$ cat src/rtl/wqe_cache_reader.sv
// Read-side engine for the dual-queue WQE cache: pops WQEs, absorbs the 1-cycle
// read latency and hands them to the TX packetizer through a 2-entry output FIFO.
module wqe_cache_reader #(
    parameter int WQE_WIDTH    = 512,
    parameter int QP_PTR_WIDTH = 4,
    parameter int WQE_QPID_LSB = 328,
    parameter int CNT_WIDTH    = 16
) (
    input  logic                    sys_clk,
    input  logic                    sys_rst,
    input  logic                    i_en,
    input  logic                    i_wqe_cache_empty,
    output logic                    o_wqe_cache_rd,
    input  logic                    i_wqe_val,
    input  logic [WQE_WIDTH-1:0]    i_wqe,
    output logic                    o_wqe_val,
    input  logic                    i_wqe_rdy,
    output logic [WQE_WIDTH-1:0]    o_wqe,
    output logic [QP_PTR_WIDTH-1:0] o_wqe_qpn,
    output logic [63:0]             o_wqe_wrid,
    output logic                    o_idle,
    output logic [CNT_WIDTH-1:0]    o_dispatch_cnt,
    output logic [1:0]              o_err
);

    typedef enum logic [1:0] {
        ST_IDLE,
        ST_RUN,
        ST_DRAIN
    } state_t;

    state_t               state;
    state_t               state_nxt;
    logic [1:0]           occ;
    logic                 pend;
    logic [WQE_WIDTH-1:0] head_q;
    logic [WQE_WIDTH-1:0] tail_q;
    logic [CNT_WIDTH-1:0] cnt_q;
    logic [1:0]           err_q;
    logic                 pop;
    logic                 push;
    logic [2:0]           committed;

    assign o_wqe_val  = (occ != 2'd0);
    assign pop        = o_wqe_val & i_wqe_rdy;
    assign push       = i_wqe_val & pend;

    // Slots already owned (buffered + in flight) after this cycle's pop; keeping
    // this below 2 guarantees a returning WQE always has room in the FIFO.
    assign committed  = {1'b0, occ} + {2'b00, pend} - {2'b00, pop};

    assign o_wqe_cache_rd = (state == ST_RUN) & i_en & ~i_wqe_cache_empty
                            & (committed < 3'd2);

    assign o_wqe          = head_q;
    assign o_wqe_qpn      = head_q[WQE_QPID_LSB +: QP_PTR_WIDTH];
    assign o_wqe_wrid     = head_q[63:0];
    assign o_idle         = (state == ST_IDLE);
    assign o_dispatch_cnt = cnt_q;
    assign o_err          = err_q;

    always_comb begin
        state_nxt = state;
        case (state)
            ST_IDLE:  if (i_en) state_nxt = ST_RUN;
            ST_RUN:   if (!i_en) state_nxt = ST_DRAIN;
            ST_DRAIN: begin
                if (i_en)
                    state_nxt = ST_RUN;
                else if (!pend && (occ == 2'd0))
                    state_nxt = ST_IDLE;
            end
            default:  state_nxt = ST_IDLE;
        endcase
    end

    always_ff @(posedge sys_clk or posedge sys_rst) begin
        if (sys_rst) begin
            state <= ST_IDLE;
            pend  <= 1'b0;
            cnt_q <= '0;
            err_q <= 2'b00;
        end else begin
            state <= state_nxt;
            pend  <= o_wqe_cache_rd;
            if (pop)
                cnt_q <= cnt_q + 1'b1;
            if (i_wqe_val && !pend)
                err_q[0] <= 1'b1;
            if (pend && !i_wqe_val)
                err_q[1] <= 1'b1;
        end
    end

    // Head is registered so o_wqe never depends on the cache read data path.
    always_ff @(posedge sys_clk or posedge sys_rst) begin
        if (sys_rst) begin
            occ    <= 2'd0;
            head_q <= '0;
            tail_q <= '0;
        end else begin
            case ({push, pop})
                2'b10: begin
                    if (occ == 2'd0)
                        head_q <= i_wqe;
                    else
                        tail_q <= i_wqe;
                    occ <= occ + 2'd1;
                end
                2'b01: begin
                    if (occ == 2'd2)
                        head_q <= tail_q;
                    occ <= occ - 2'd1;
                end
                2'b11: begin
                    if (occ == 2'd1) begin
                        head_q <= i_wqe;
                    end else begin
                        head_q <= tail_q;
                        tail_q <= i_wqe;
                    end
                end
                default: ;
            endcase
        end
    end

endmodule

$ cat config.mk
export PLATFORM = ihp-sg13g2
export DESIGN_NAME = wqe_cache_reader
export DESIGN_NICKNAME = d
export VERILOG_FILES = /design/src/rtl/wqe_cache_reader.sv
export SDC_FILE = /design/constraint.sdc
export NUM_CORES = 2
export LEC_CHECK = 0
export ABC_AREA = 1
export ABC_CLOCK_PERIOD_IN_PS = 22700
export BUFFER_PORTS_ARGS = -buffer_cell sg13g2_buf_2
export CORE_MARGIN = 20
export CORE_UTILIZATION = 25
export DETAILED_ROUTE_END_ITERATION = 8
export SLEW_MARGIN = 30
export SYNTH_ARGS = -nofsm -noshare
export SYNTH_HDL_FRONTEND = slang
export SYNTH_SLANG_ARGS = --single-unit
$ cat constraint.sdc
create_clock -name sys_clk -period 22.7 [get_ports sys_clk]
set_input_delay 3.405 -clock sys_clk [delete_from_list [all_inputs] [get_ports sys_clk]]
set_output_delay 3.405 -clock sys_clk [all_outputs]
set_load 0.01 [all_outputs]
==> impl_metrics.ini <==
[setup_path]
cp_cell_sequence = buf_2 -> o21ai_1 -> and2_1 -> nor4_1 -> buf_2
path_max_fanout = 5
start_kind = primary input
timing.critical_path.mode_cell = buf_2
crit_start = i_wqe_rdy
arrival_ns = 3.99
crit_type = primary input to output pin
slowest_stage = nor4_1
rr_startpoint = occ[0]
critPathRequiredTime_ns = 19.30
critPathMaxStageDelay_ns = 0.15
cp-end-kind = output pin

[drt]
ant_nets = 0
wl_metal3_mm = 109
drt_wl_total_mm = 225
routed-wl-metal4_mm = 6.21
viasPerCell = 6.38
drt_iter0_markers = 1854
wl_per_cell_um = 40.3
top_layer_used = Metal5
dr_total_vias = 35600
drc_errors = 0
metal2_length_mm = 109
first_pass_iters = 5

[clock_network]
htreeDepth = 5
clk_pin_slew_ns = 0.02
cts_tree = done
root_buffer = buf_16
clk_latency_ns = 0.44
hold_buffers = 0
postCtsResizedCells = 0
cts_setup_buffers = 0
cts.sinks = 1047
clockBufferDepth = 4
cts_made_buffers = 180

[power_and_ir_drop]
p_sw_share_pct = 25.5
leakage_nw = 15700
clockPowerShare_pct = 23.6
switchingPower_mw = 1.93
p_int_mw = 5.60
peakVddDrop_v = 0.00325
p_comb_share_pct = 22.7
p_seq_share_pct = 53.7
power_density_nw_per_um2 = 73.7

[logic_synthesis]
yosys-top-cells-count = dfrbpq_1 (1,047), inv_1 (522), a21oi_1 (520)
synth-main-ff-cell = dfrbpq_1
yosys_register_bits = 1047
ys_seq_area_share_pct = 59.7
syn_nets = 4574
synth.avg_cell_area_um2 = 21.2
yosysWarnings = 1
synth_top_area_share_pct = 59.7
yosys.area.top_type = dfrbpq_1
synth.most_common_cell = dfrbpq_1
netlist_area_um2 = 85900
synthCells = 4056
synth_area_leaders = dfrbpq_1 (60%), mux2_1 (11%), a22oi_1 (6.5%)
synth_cell_type_count = 31

[timing]
rsz0062_at_grt = no
setup_viol = 0
setup_tns_ns = 0
clock_skew_ns = 0.0214
hold_viol_final = 0
drv_fanout = 1
relSlewSlack_pct = 83.9
fmax_ghz = 0.135
drv_slew = 0
worst_pin_slew_ns = 0.403
min_period_ns = 7.40
period_share_pct = 32.6

[place]
io_buffers = 1118
place_inst = 5395
place_hpwl_mm = 183
gp_congestion = 0.593
placed_area_um2 = 94100

[final_layout]
final_layout_size_suffix_gt1_share_pct = 31.2
multiInputGateArea_um2 = 25500
final_area_um2 = 102000
syn2layout_area_growth_pct = 19.2
final_cell_count_no_fill = 5580
final_nets = 6095
fill_cells = 21900
regArea_um2 = 51300

[global_route]
grt_max_degree = 17
grt_usage_pct = 7.07
antenna_found_initial = 7
grt_pass1_wl_mm = 316
grt_pass1_vias = 37800
globalRouteOverflowTotal = 0

[job]
drv_cap = 0

[floorplan]
io_pins = 1119
initial_utilization_pct = 25.2
rows = 154
dieArea_um2 = 392000
die_w_um = 626
n_tap_cell = 0
die_height_um = 626
fp.coreArea_um2 = 341000

[min_path]
min-delay-start = o_err[0]
worstHoldPathType = flop to flop

[run_status]
violations = fanout limit
status = finished with violations
-- logic make-up after synthesis --
| logic type | after synthesis | synth area share, % |
|---|---|---|
| flops | 1047 | 59.7 |
| compound gates | 1040 | 12.1 |
| buf+inv | 890 | 10.6 |
| simple gates | 556 | 6.61 |
| mux | 513 | 10.8 |
| xor+xnor | 10 | 0.169 |
-- worst max-delay path: cells and delay by family --
kind / cells / cell delay (ns)
buf+inv: 2 / 0.23
compound gates: 1 / 0.10
simple gates: 2 / 0.25
-- metrics by stage --
step | total power, mW | worst slack (ns) | utilization, % | hold WS [ns]
finish | 7.54 | 15.30 | 30.0 | 0.285
global route | 7.84 | 15.26 | 30.0 | 0.253
CTS | 7.54 | 15.31 | 30.0 | 0.254
detailed placement | 5.76 | 15.32 | 27.6 | 0.278
global placement | 5.72 | 15.24 | 27.6 | 0.272
floorplan | 5.23 | 1.56 | - | 0.273
-- final timing paths --
path	endpoint	slack (ns)	depth (start not counted)
min reg2reg	o_err[0]	0.29	1
max in group asynchronous	tail_q[375]	16.95	11
max reg2reg	tail_q[454]	19.40	14
max	o_wqe_cache_rd	15.30	5
min	o_err[0]	0.29	1
min in group asynchronous	o_wqe[157]	3.55	2
-- layout make-up --
cell class,count,share of cell area [%]
multi-input combinational,2119,24.9
timing repair buffer,1705,14.1
clock inverter,1,0.00532
inverter,524,2.79
sequential,1047,50.1
clock buffer,183,8.11
antenna,1,0.00532
-- routing by layer --
layer	up-vias	track usage, %
Metal2	17200	15.8
Metal1	17600	-
Metal3	724	12.6
Metal4	20	0.193
Metal5	-	0
-- cells in the final DEF (no fill, tap or decap) --
cell type,n
buf_2,1118
dfrbpq_1,1047
buf_1,587
inv_1,523
a21oi_1,520
mux2_1,513
a22oi_1,512
nand2_2,429
buf_16,183
nand2_1,96
nor2b_1,7
nand3_1,7
o21ai_1,6
xnor2_1,5
xor2_1,5
nor2b_2,3
nor2_1,2
nand2b_1,2
a21o_1,2
nand4_1,2
nor3_1,2
antennanp,1
inv_2,1
nor2_2,1
nor3_2,1
inv_4,1
nand3b_1,1
and2_1,1
nor4_1,1
nand2b_2,1
-- sequential cells by signal, summed over array words and instances, names as in the netlist --
register,flops
o_err,2
o_dispatch_cnt,16
occ,2
tail_q,512
pend,1
state,2
o_wqe,512
-- power groups by stage --
stage	logic [mW]	registers (mW)	clock network (mW)
after floorplan	1.04	4.18	0
after global placement	1.68	4.04	0
after detailed placement	1.71	4.05	0
after CTS	1.72	4.04	1.78
after global routing	1.88	4.10	1.86
final	1.71	4.05	1.78
Note: power is estimated with default switching activity, not from simulation.
